File: src/rtl/adc_channel_sequencer.sv
// adc_channel_sequencer: per-frame sweep of enabled mux channels, each settled, converted and
// emitted as one DONE word so the downstream FIFO can pack one frame per sweep.
module adc_channel_sequencer #(
  parameter int unsigned TIMEOUT_CYC  = 255,
  parameter logic [15:0] TIMEOUT_CODE = 16'h8000
) (
  input  logic        SAMPLE_CLK,
  input  logic        NRST_sync,
  input  logic        ENSAMP_sync,
  input  logic [7:0]  CHEN,
  input  logic [3:0]  SETTLE_CYC,
  input  logic [15:0] FRAME_PERIOD,
  input  logic [15:0] ADC_DOUT,
  input  logic        ADC_EOC,
  output logic        ADC_START,
  output logic [7:0]  ATMCHSEL,
  output logic [15:0] RESULT,
  output logic        DONE,
  output logic        LASTWORD,
  output logic        FRAME_MISS,
  output logic        SEQ_TIMEOUT
);
  typedef enum logic [2:0] {IDLE, SETTLE, START, WAIT_EOC, EMIT} state_t;
  localparam logic [15:0] TO_LAST = 16'(TIMEOUT_CYC - 1);
  state_t      state;
  logic [15:0] frame_cnt, to_cnt;
  logic [7:0]  mask_q, above, next_ch, first_ch;
  logic [3:0]  settle_cnt;
  logic        frame_tick;
  always_comb begin
    frame_tick = ENSAMP_sync && frame_cnt == '0;
    above      = mask_q & ~(ATMCHSEL | (ATMCHSEL - 8'd1));
    next_ch    = above & (~above + 8'd1);
    first_ch   = CHEN & (~CHEN + 8'd1);
  end
  always_ff @(posedge SAMPLE_CLK or negedge NRST_sync)
    if (!NRST_sync) frame_cnt <= '0;
    else if (!ENSAMP_sync || {1'b0, frame_cnt} + 17'd1 >= {1'b0, FRAME_PERIOD}) frame_cnt <= '0;
    else frame_cnt <= frame_cnt + 16'd1;
  always_ff @(posedge SAMPLE_CLK or negedge NRST_sync)
    if (!NRST_sync) begin
      state       <= IDLE;
      mask_q      <= '0;
      settle_cnt  <= '0;
      to_cnt      <= '0;
      ATMCHSEL    <= '0;
      RESULT      <= '0;
      ADC_START   <= 1'b0;
      DONE        <= 1'b0;
      LASTWORD    <= 1'b0;
      FRAME_MISS  <= 1'b0;
      SEQ_TIMEOUT <= 1'b0;
    end else if (!ENSAMP_sync) begin
      state       <= IDLE;
      mask_q      <= '0;
      settle_cnt  <= '0;
      to_cnt      <= '0;
      ATMCHSEL    <= '0;
      ADC_START   <= 1'b0;
      DONE        <= 1'b0;
      LASTWORD    <= 1'b0;
      FRAME_MISS  <= 1'b0;
      SEQ_TIMEOUT <= 1'b0;
    end else begin
      ADC_START  <= 1'b0;
      DONE       <= 1'b0;
      LASTWORD   <= 1'b0;
      FRAME_MISS <= frame_tick && state != IDLE;
      case (state)
        IDLE:
          if (frame_tick && CHEN != '0) begin
            mask_q     <= CHEN;
            ATMCHSEL   <= first_ch;
            settle_cnt <= SETTLE_CYC;
            state      <= SETTLE_CYC == '0 ? START : SETTLE;
            ADC_START  <= SETTLE_CYC == '0;
          end
        SETTLE: begin
          settle_cnt <= settle_cnt - 4'd1;
          if (settle_cnt <= 4'd1) begin
            state     <= START;
            ADC_START <= 1'b1;
          end
        end
        START: begin
          to_cnt <= '0;
          state  <= WAIT_EOC;
        end
        WAIT_EOC:
          if (ADC_EOC || to_cnt == TO_LAST) begin
            RESULT      <= ADC_EOC ? ADC_DOUT : TIMEOUT_CODE;
            SEQ_TIMEOUT <= SEQ_TIMEOUT | ~ADC_EOC;
            DONE        <= 1'b1;
            LASTWORD    <= above == '0;
            state       <= EMIT;
          end else to_cnt <= to_cnt + 16'd1;
        EMIT:
          if (above == '0) begin
            ATMCHSEL <= '0;
            state    <= IDLE;
          end else begin
            ATMCHSEL   <= next_ch;
            settle_cnt <= SETTLE_CYC;
            state      <= SETTLE_CYC == '0 ? START : SETTLE;
            ADC_START  <= SETTLE_CYC == '0;
          end
        default: state <= IDLE;
      endcase
    end
endmodule
File: config.mk
export PLATFORM = asap7
export DESIGN_NAME = adc_channel_sequencer
export DESIGN_NICKNAME = d
export VERILOG_FILES = /design/src/rtl/adc_channel_sequencer.sv
export SDC_FILE = /design/constraint.sdc
export NUM_CORES = 1
export LEC_CHECK = 0
export ABC_AREA = 1
export BUFFER_PORTS_ARGS = -buffer_cell BUFx2_ASAP7_75t_R
export CORE_MARGIN = 2
export CORE_UTILIZATION = 25
export CORNER = TC
export DETAILED_ROUTE_END_ITERATION = 16
export SETUP_SLACK_MARGIN = 30.0
export SYNTH_ARGS = -nofsm -noshare
export SYNTH_HDL_FRONTEND = slang
export SYNTH_SLANG_ARGS = --single-unit
File: constraint.sdc
# times in ps, capacitances in fF
create_clock -name SAMPLE_CLK -period 360 [get_ports SAMPLE_CLK]
set_clock_uncertainty 15 [all_clocks]
set_input_delay 0 -clock SAMPLE_CLK [delete_from_list [all_inputs] [get_ports SAMPLE_CLK]]
set_output_delay 0 -clock SAMPLE_CLK [all_outputs]
set_load 2 [all_outputs]
# --- Yosys cells after proc, flatten, opt, wreduce, memory -nomap -nowiden ---
# Index checks and enable logic that the tools add are counted.
# W data, S select, Z words.
totals:
  ff_bits: 76
  word_cells: 104
  input_bits: 48
classes:
  reduce_logical: 19
  magnitude_cmp: 2
  mux: 38
  bitwise_logic: 9
  add_sub_neg: 7
  n_eq_ne: 17
op_table:
  columns: ["operator", "n"]
  rows:
  - ["$mux W16", 4]
  - ["$mux W8", 6]
  - ["$add A16 B1 Y16 const B", 2]
  - ["$pmux W16 S2", 1]
  - ["$and A8 B8 Y8", 3]
  - ["$not A8 Y8", 3]
  - ["$add A16 B1 Y17 const B", 1]
  - ["$ge A17 B16 Y1", 1]
  - ["$add A8 B1 Y8 const B", 2]
  - ["$eq A16 B8 Y1 const B", 1]
  - ["$logic_not A16 Y1", 1]
  - ["$pmux W8 S2", 1]
  - ["$ne A3 B3 Y1 const B", 5]
  - ["$pmux W3 S5", 1]
  - ["$mux W1", 14]
  - ["$mux W3", 4]
  - ["$mux W4", 3]
  - ["$pmux W4 S3", 1]
  - ["$reduce_and A3 Y1", 3]
  - ["$logic_not A8 Y1", 1]
  - ["$ne A2 B1 Y1 const B", 4]
  - ["$or A8 B8 Y8", 1]
  - ["$reduce_and A2 Y1", 4]
  - ["$reduce_bool A8 Y1", 1]
  - ["other kinds (18)", 24]

# --- Logic depth before layout (Yosys ltp) ---
# Gate-level depths: netlist of the first run.
depth:
  depth_word: 10
  depth_mapped: 14

# --- Worst setup path after synthesis of the first run ---
# Ideal clock, no wire load.
synth_path:
  path_type: "reg-to-reg"
  start: "reg frame_cnt[0]"
  end: "reg frame_cnt[5]"
  path_stages_with_launch: 13
  setup_time_ps: 28.4
  arrival_time_ps: 367.5
  setup_slack_ps: -50.9
  path_cell_list: "DFFASRHQNx1 > NOR2x2 > NAND2x2 > NOR2x2 > XOR2x2 > XOR2x1 > NOR2x1 > NAND2x1 > NOR2x1 > NAND2x1 > OAI21x1 > BUFx6f > AOI211x1"
synth_via:
  elab_chain_cells: 4
  word_cells_on_any_way: 5
synth_rtl:
  columns: ["element", "line_no", "source"]
  rows:
  - ["start, declared", "26", "logic [15:0] frame_cnt, to_cnt;"]
  - ["start signal, assigned", "39", "else frame_cnt <= frame_cnt + 16'd1;"]
  - ["$add A16 B1 Y17", "38", "else if (!ENSAMP_sync || {1'b0, frame_cnt} + 17'd1 >= {1'b0, FRAME_PERIOD}) frame_cnt <= '0;"]
  - ["$ge A17 B16 Y1", "38", null]
  - ["$logic_or A1 B1 Y1", "38", null]
  - ["$mux W16 *", "38", null]
# Mark *: on every way between the ends. The rest lies on a longest branch, timed or not.
# A chain may end at the register's enable or synchronous reset.

# --- Worst setup path after layout of the first run ---
layout_path:
  start: "reg frame_cnt[2]"
  end: "reg frame_cnt[14]"
# Same word-level chain as after synthesis.

==> results of run 1 <==
-- metal layers --
metal | track usage, % | wire (µm)
M2 | 10.30 | 727
M3 | 10.10 | 945
M4 | 1.103 | 103
M5 | 1.825 | 83
M6 | 0 | 0
M7 | 0 | 0
-- where the power goes --
part	switching [mW]	internal (mW)
registers	0.0231	0.229
logic	0.212	0.175
clock network	0.0883	0.0809
-- flip-flops by register name, summed over array words and instances, names as in the netlist --
register     cells
ADC_START        1
FRAME_MISS       1
frame_cnt       16
DONE             1
LASTWORD         1
ATMCHSEL         8
to_cnt          16
mask_q           7
SEQ_TIMEOUT      1
settle_cnt       4
state            3
RESULT          16
-- kinds of logic (layout without fill, tap and decap cells) --
group / after synthesis / after routing
AO/OA/AOI/OAI: 149 / 149
XOR/XNOR: 15 / 15
adder cells (fa/ha/maj): 1 / 1
buffers and inverters: 127 / 414
flip-flops: 75 / 75
other: 1 / 75
AND/OR/NAND/NOR: 230 / 230
-- worst min-delay path, delay by kind of cell --
kind                   cells  cell delay, ps
buffers and inverters      4              71
AOI/OAI and AO/OA          2              27
-- layout make-up --
| class | count | area [µm²] |
|---|---|---|
| well taps | 128 | 3.732 |
| flip-flops and latches | 75 | 28.43 |
| multi-input cells | 395 | 44.83 |
| fillers | 1453 | 194.2 |
| repair buffers | 286 | 22.95 |
| clock inverters | 3 | 0.2333 |
| clock buffers | 12 | 1.502 |
| inverters | 113 | 5.045 |
| tie cells | 75 | 3.281 |
-- placed cells by master, fill, tap and decap left out, types with 6 or more instances in the layout --
cell type	n
BUFx4	9
NOR2x2	10
OAI22x1	10
NAND2x1	47
OR3x1	22
TIEHIx1	75
OAI21x1	39
AOI211x1	17
BUFx2	192
NAND3x1	7
AO22x1	16
INVx1	107
NOR2x1	57
OA21x2	16
AO21x1	15
XOR2x2	8
NAND2x2	12
AND2x2	21
AND4x1	9
BUFx6f	12
AND5x1	7
NOR3x1	6
BUFx3	81
XNOR2x2	6
AND3x1	14
DFFASRHQNx1	75
AOI21x1	30
-- repair_timing --
| item | CTS | global route |
|---|---|---|
| setup endpoints to repair | 49 | 53 |
| gates resized for setup | 8 | 13 |
| endpoints found under the hold margin | 139 | 0 |
| gates cloned | 1 | 0 |
| pin swaps | 20 | 12 |
| hold buffers | 117 | 0 |
| setup buffers | 13 | 2 |
-- worst max-delay path by stage --
stage / from / end / slack, ps / cells past startpoint
after floorplan: frame_cnt[0]$_DFF_PN0_ / frame_cnt[7]$_DFF_PN0_ / -46 / 12
after global placement: frame_cnt[2]$_DFF_PN0_ / frame_cnt[3]$_DFF_PN0_ / -16 / 12
after detailed placement: frame_cnt[2]$_DFF_PN0_ / frame_cnt[1]$_DFF_PN0_ / -20 / 12
after CTS: frame_cnt[2]$_DFF_PN0_ / frame_cnt[14]$_DFF_PN0_ / -10 / 12
after global routing: frame_cnt[2]$_DFF_PN0_ / frame_cnt[14]$_DFF_PN0_ / -27 / 12
final: frame_cnt[2]$_DFF_PN0_ / frame_cnt[14]$_DFF_PN0_ / -11 / 12
-- stage by stage --
step	cells	total power, mW
after detailed placement	939	0.5967
after global routing	1087	0.8445
after global placement	939	0.5949
after floorplan	672	0.5119
after CTS	1085	0.8072
final	1087	0.8080
==> metrics.cfg, run 1 <==
[clock_network]
htreeDepth=3
tritoncts=done
clockRootBuffer=BUFx4
clock_latency_ps=66
cts_made_buffers=9
clock-sinks=75
clk_path_buf_depth=2
clk_pin_slew_ps=27

[synth]
synth_comb_area_leader=simple AND/OR/NAND/NOR gates
ys_async_sr_fraction_pct=100.0
synth_xor_area_share_pct=3.098
ys_types=36
synth_area_um2=78.13
synth_fa_ha_area_share_pct=0.1679
synth_compound_gate_area_share_pct=23.40
synthCells=598
ys_seq_area_share_pct=36.39
ys_ff_latch=75
yosysTopAreaCell=DFFASRHQNx1
synth_area_leaders=DFFASRHQNx1 (36%), NOR2x1 (6.8%), INVx1 (6.2%)
synth-simple-area-share_pct=28.94
netlist.area_leader.share_pct=36.39
netlist_top_cells_count=INVx1 (111), DFFASRHQNx1 (75), NOR2x1 (61)
synth.most_common_cell=INVx1
synth_top_flop_cell=DFFASRHQNx1
yosys_warnings=1
avgSynthCellArea_um2=0.1307

[die]
die_h_um=21.68
die_w_um=21.68
start_util_pct=25.69
core_um2=304.2
dieArea_um2=469.9
rows=64
io_pins=77

[timing]
rsz0062_at_grt=true
setup_violations=16
slew_viol_final=0
tns_ps=-152.5
fmax_mhz=2693
hold_ws_ps=0.7359
fin_crit_ps=371.3
layout_setup_ws_ps=-11.30
hold_viol_final=0
fin_crit_sh_pct=103.1
slew_headroom_pct=61.98
worst_pin_slew_ps=121.7

[power_and_ir_drop]
vdd_ir_drop_max_mv=2.362
power_density_mw_per_mm2=7345
p_leak_nw=89.91

[detailed_routing]
dr.pass1.iters=3
wl_um=1859
drc=0
drt_iter0_drc=109
wl_per_cell_um=1.710
drtAntennaViolNets=0
vias=6398
viasPerCell=5.886

[critical_path]
rr_worst_depth=12
r2r_slack_ps=-11
cpPeakStageDelay_ps=73
crit_required_ps=391
rr_endpoint=frame_cnt[14]$_DFF_PN0_
critPathBufInv=2
start_kind=flop
reg2reg_from=frame_cnt[2]$_DFF_PN0_
slowest_stage=DFFASRHQNx1
crit_arrival_ps=402
path_cells=NOR2x2, NAND2x2, NOR2x2, XOR2x2, BUFx6f, NOR2x1, AOI21x1, OAI21x1, AOI21x1, OAI21x1, BUFx6f, AOI211x1
end_kind=flop
cp_top_family=simple AND/OR/NAND/NOR gates
cp_max_fo=7
worstSetupPathType=flop to flop

[cells_and_area]
postLayoutCellArea_um2=110.0
drive_gt1_share_pct=41.40
syn_to_final_growth_pct=40.79
antennaDiodeCount=0
nets=1003
final_core_util_pct=36.16

[place]
place_congestion=0.5475
placedInstanceArea_um2=97.31
portBuffers=76
pre_cts_ws_ps=-19.64
place_hpwl_um=1411

[global_routing]
grt_pass1_wl_um=3002
overflow=0
grt_pass1_vias=6064
grt_max_degree=58
grt_usage_pct=4.821

[hold_path]
min_from=ENSAMP_sync
min_path_cells=6
hold_path_class=input pin to flop
min_to=mask_q[4]$_DFFE_PN0P_

[status]
status=finished with violations
violations=setup timing

[run]
drv_cap=0

(Power assumes the default switching activity.)
==> run 2, diff against run 1 <==
--- a/config.mk
+++ b/config.mk
@@ -10,6 +10,7 @@
 export CORE_MARGIN = 2
 export CORE_UTILIZATION = 25
 export CORNER = TC
+export CTS_BUF_LIST = BUFx4_ASAP7_75t_R BUFx8_ASAP7_75t_R
 export DETAILED_ROUTE_END_ITERATION = 16
 export SETUP_SLACK_MARGIN = 30.0
 export SYNTH_ARGS = -nofsm -noshare
==> metrics.cfg, run 2 (synthesis results as in run 1) <==
[timing]
layout_setup_ws_ps=-11.05  ; was -11.30 ps
worst_pin_slew_ps=117.7  ; was 121.7 ps
fin_crit_sh_pct=103.1  ; about the same
hold_ws_ps=-0.1126  ; was 0.7359 ps
hold_viol_final=1  ; was 0
fmax_mhz=2695  ; was 2693 MHz
setup_violations=16  ; unchanged
slew_viol_final=0  ; unchanged
slew_headroom_pct=63.21  ; was 61.98%
rsz0062_at_grt=true  ; unchanged
fin_crit_ps=371.1  ; was 371.3 ps

[clock_network]
clock-sinks=75  ; unchanged
htreeDepth=3  ; unchanged
clk_pin_slew_ps=27  ; about the same
clock_latency_ps=66  ; about the same
tritoncts=done  ; unchanged
clk_path_buf_depth=2  ; unchanged
cts_made_buffers=9  ; unchanged
clockRootBuffer=BUFx4  ; unchanged

[power_and_ir_drop]
p_sw_share_pct=41.06  ; was 40.03%
power_density_mw_per_mm2=7152  ; was 7345 mW/mm²
p_int_mw=0.4621  ; was 0.4845 mW
power.net_switching_mw=0.3220  ; was 0.3234 mW
pwr-share-clk_pct=18.7  ; was 20.9%
p_comb_share_pct=49.1  ; was 47.9%
vdd_ir_drop_max_mv=2.325  ; was 2.362 mV
power_frac_seq_pct=32.1  ; was 31.2%
p_leak_nw=89.31  ; was 89.91 nW

[die]
dieArea_um2=469.9  ; unchanged
rows=64  ; unchanged
io_pins=77  ; unchanged
start_util_pct=25.69  ; unchanged
die_h_um=21.68  ; unchanged
die_w_um=21.68  ; unchanged
core_um2=304.2  ; unchanged

[cells_and_area]
syn_to_final_growth_pct=40.33  ; was 40.79%
nets=1003  ; unchanged
final_common_cell=BUFx2  ; unchanged
final_cell_mix=BUFx2 (192), INVx1 (107), BUFx3 (81)  ; unchanged
antennaDiodeCount=0  ; unchanged
drive_gt1_share_pct=41.19  ; was 41.40%
final_cells=1087  ; unchanged
top_regs=RESULT x16, frame_cnt x16, to_cnt x16  ; unchanged

[hold_path]
min_to=mask_q[4]$_DFFE_PN0P_  ; unchanged
min_from=ENSAMP_sync  ; unchanged
min_path_cells=6  ; unchanged
hold_path_class=input pin to flop  ; unchanged

[critical_path]
end_kind=flop  ; unchanged
rr_worst_depth=12  ; unchanged
crit_required_ps=391  ; about the same
worstSetupPathType=flop to flop  ; unchanged
r2r_slack_ps=-11  ; about the same
crit_arrival_ps=402  ; about the same
reg2reg_from=frame_cnt[2]$_DFF_PN0_  ; unchanged
rr_endpoint=frame_cnt[14]$_DFF_PN0_  ; unchanged
start_kind=flop  ; unchanged
cp_max_fo=7  ; unchanged

[status]
status=finished with violations  ; unchanged
violations=hold timing, setup timing  ; was setup timing

[detailed_routing]
dr.pass1.iters=3  ; unchanged
drtAntennaViolNets=0  ; unchanged
wl_um=1857  ; was 1859 µm
drt_iter0_drc=104  ; was 109
vias=6392  ; was 6,398
wl_per_cell_um=1.708  ; was 1.710 µm
drc=0  ; unchanged
viasPerCell=5.880  ; was 5.886

[place]
place_congestion=0.5475  ; unchanged
place_hpwl_um=1411  ; unchanged
portBuffers=76  ; unchanged
dp_cells=939  ; unchanged

[global_routing]
grt_max_degree=58  ; unchanged
overflow=0  ; unchanged
grt_pass1_vias=6059  ; was 6,064
grt_usage_pct=4.812  ; was 4.821%
grt_pass1_wl_um=2998  ; was 3002 µm

[run]
drv_cap=0  ; unchanged

==> run 2: cell count changes in the layout (fill, tap and decap cells not counted), sizes merged <==
| cell | delta |
|---|---|
| BUF | -2 |
| INV | +2 |
==> run 2: repair_timing <==
| action | 4_1_cts | 5_1_grt |
|---|---|---|
| endpoints found under the setup margin | 49 | 52 |
| cloned | 1 | 0 |
| hold buffers | 117 | 0 |
| gates resized for setup | 8 | 11 |
| hold endpoints to repair | 139 | 0 |
| setup buffers | 13 | 2 |
| pin swaps | 20 | 12 |
==> run 2: how the worst max path moves through the flow <==
stage / from / slack [ps] / cells after the start / to
2_1_floorplan: frame_cnt[0]$_DFF_PN0_ / -46 / 12 / frame_cnt[7]$_DFF_PN0_
3_3_place_gp: frame_cnt[2]$_DFF_PN0_ / -16 / 12 / frame_cnt[3]$_DFF_PN0_
3_5_place_dp: frame_cnt[2]$_DFF_PN0_ / -20 / 12 / frame_cnt[1]$_DFF_PN0_
4_1_cts: frame_cnt[2]$_DFF_PN0_ / -10 / 12 / frame_cnt[14]$_DFF_PN0_
5_1_grt: frame_cnt[2]$_DFF_PN0_ / -27 / 12 / frame_cnt[14]$_DFF_PN0_
6_report: frame_cnt[2]$_DFF_PN0_ / -11 / 12 / frame_cnt[14]$_DFF_PN0_
==> run 2: metrics by stage <==
step                      setup slack [ps]  total power, mW  setup TNS [ps]  instance area (µm²)  utilization [%]
final                               -11.05           0.7842          -152.0                109.6            36.04
after global routing                -26.74           0.8208          -388.8                109.6            36.04
after CTS                           -9.732           0.7853          -133.0                108.9            35.81
after detailed placement            -19.64           0.5967          -275.0                97.31            31.99
after global placement              -16.36           0.5949          -230.4                97.31            31.99
after floorplan                     -45.91           0.5119          -556.1                82.06                -
==> run 2: routing by layer <==
| layer | share of wire, % | GRT usage, % | vias up | wire (µm) |
|---|---|---|---|---|
| M7 | 0 | 0 | - | 0 |
| M6 | 0 | 0 | 0 | 0 |
| M5 | 4.5 | 1.825 | 0 | 83 |
| M4 | 5.4 | 1.103 | 71 | 100 |
| M3 | 51 | 10.09 | 204 | 945 |
| M2 | 39 | 10.27 | 3509 | 728 |
| M1 | - | - | 2608 | - |
==> run 2: cell type report <==
| type | instances | area [µm²] |
|---|---|---|
| fillers | 1453 | 194.6 |
| repair buffers | 286 | 22.95 |
| multi-input cells | 395 | 44.76 |
| clock inverters | 5 | 0.3499 |
| well taps | 128 | 3.732 |
| flip-flops and latches | 75 | 28.43 |
| tie cells | 75 | 3.281 |
| inverters | 113 | 5.045 |
| clock buffers | 10 | 1.094 |
==> run 2: worst max-delay path, cell delays in order, from the launching register on <==
cell         delay, ps
DFFASRHQNx1         74
NOR2x2              28
NAND2x2             20
NOR2x2              25
XOR2x2              47
BUFx6f              22
NOR2x1              12
AOI21x1             17
OAI21x1             14
AOI21x1             15
OAI21x1             19
BUFx6f              27
AOI211x1            15
==> run 2: power by group through the flow <==
stage	logic, mW	registers (mW)	clock network [mW]
after floorplan	0.256	0.256	0
after global placement	0.338	0.257	0
after detailed placement	0.339	0.258	0
after CTS	0.383	0.252	0.151
after global routing	0.408	0.255	0.158
final	0.385	0.252	0.147
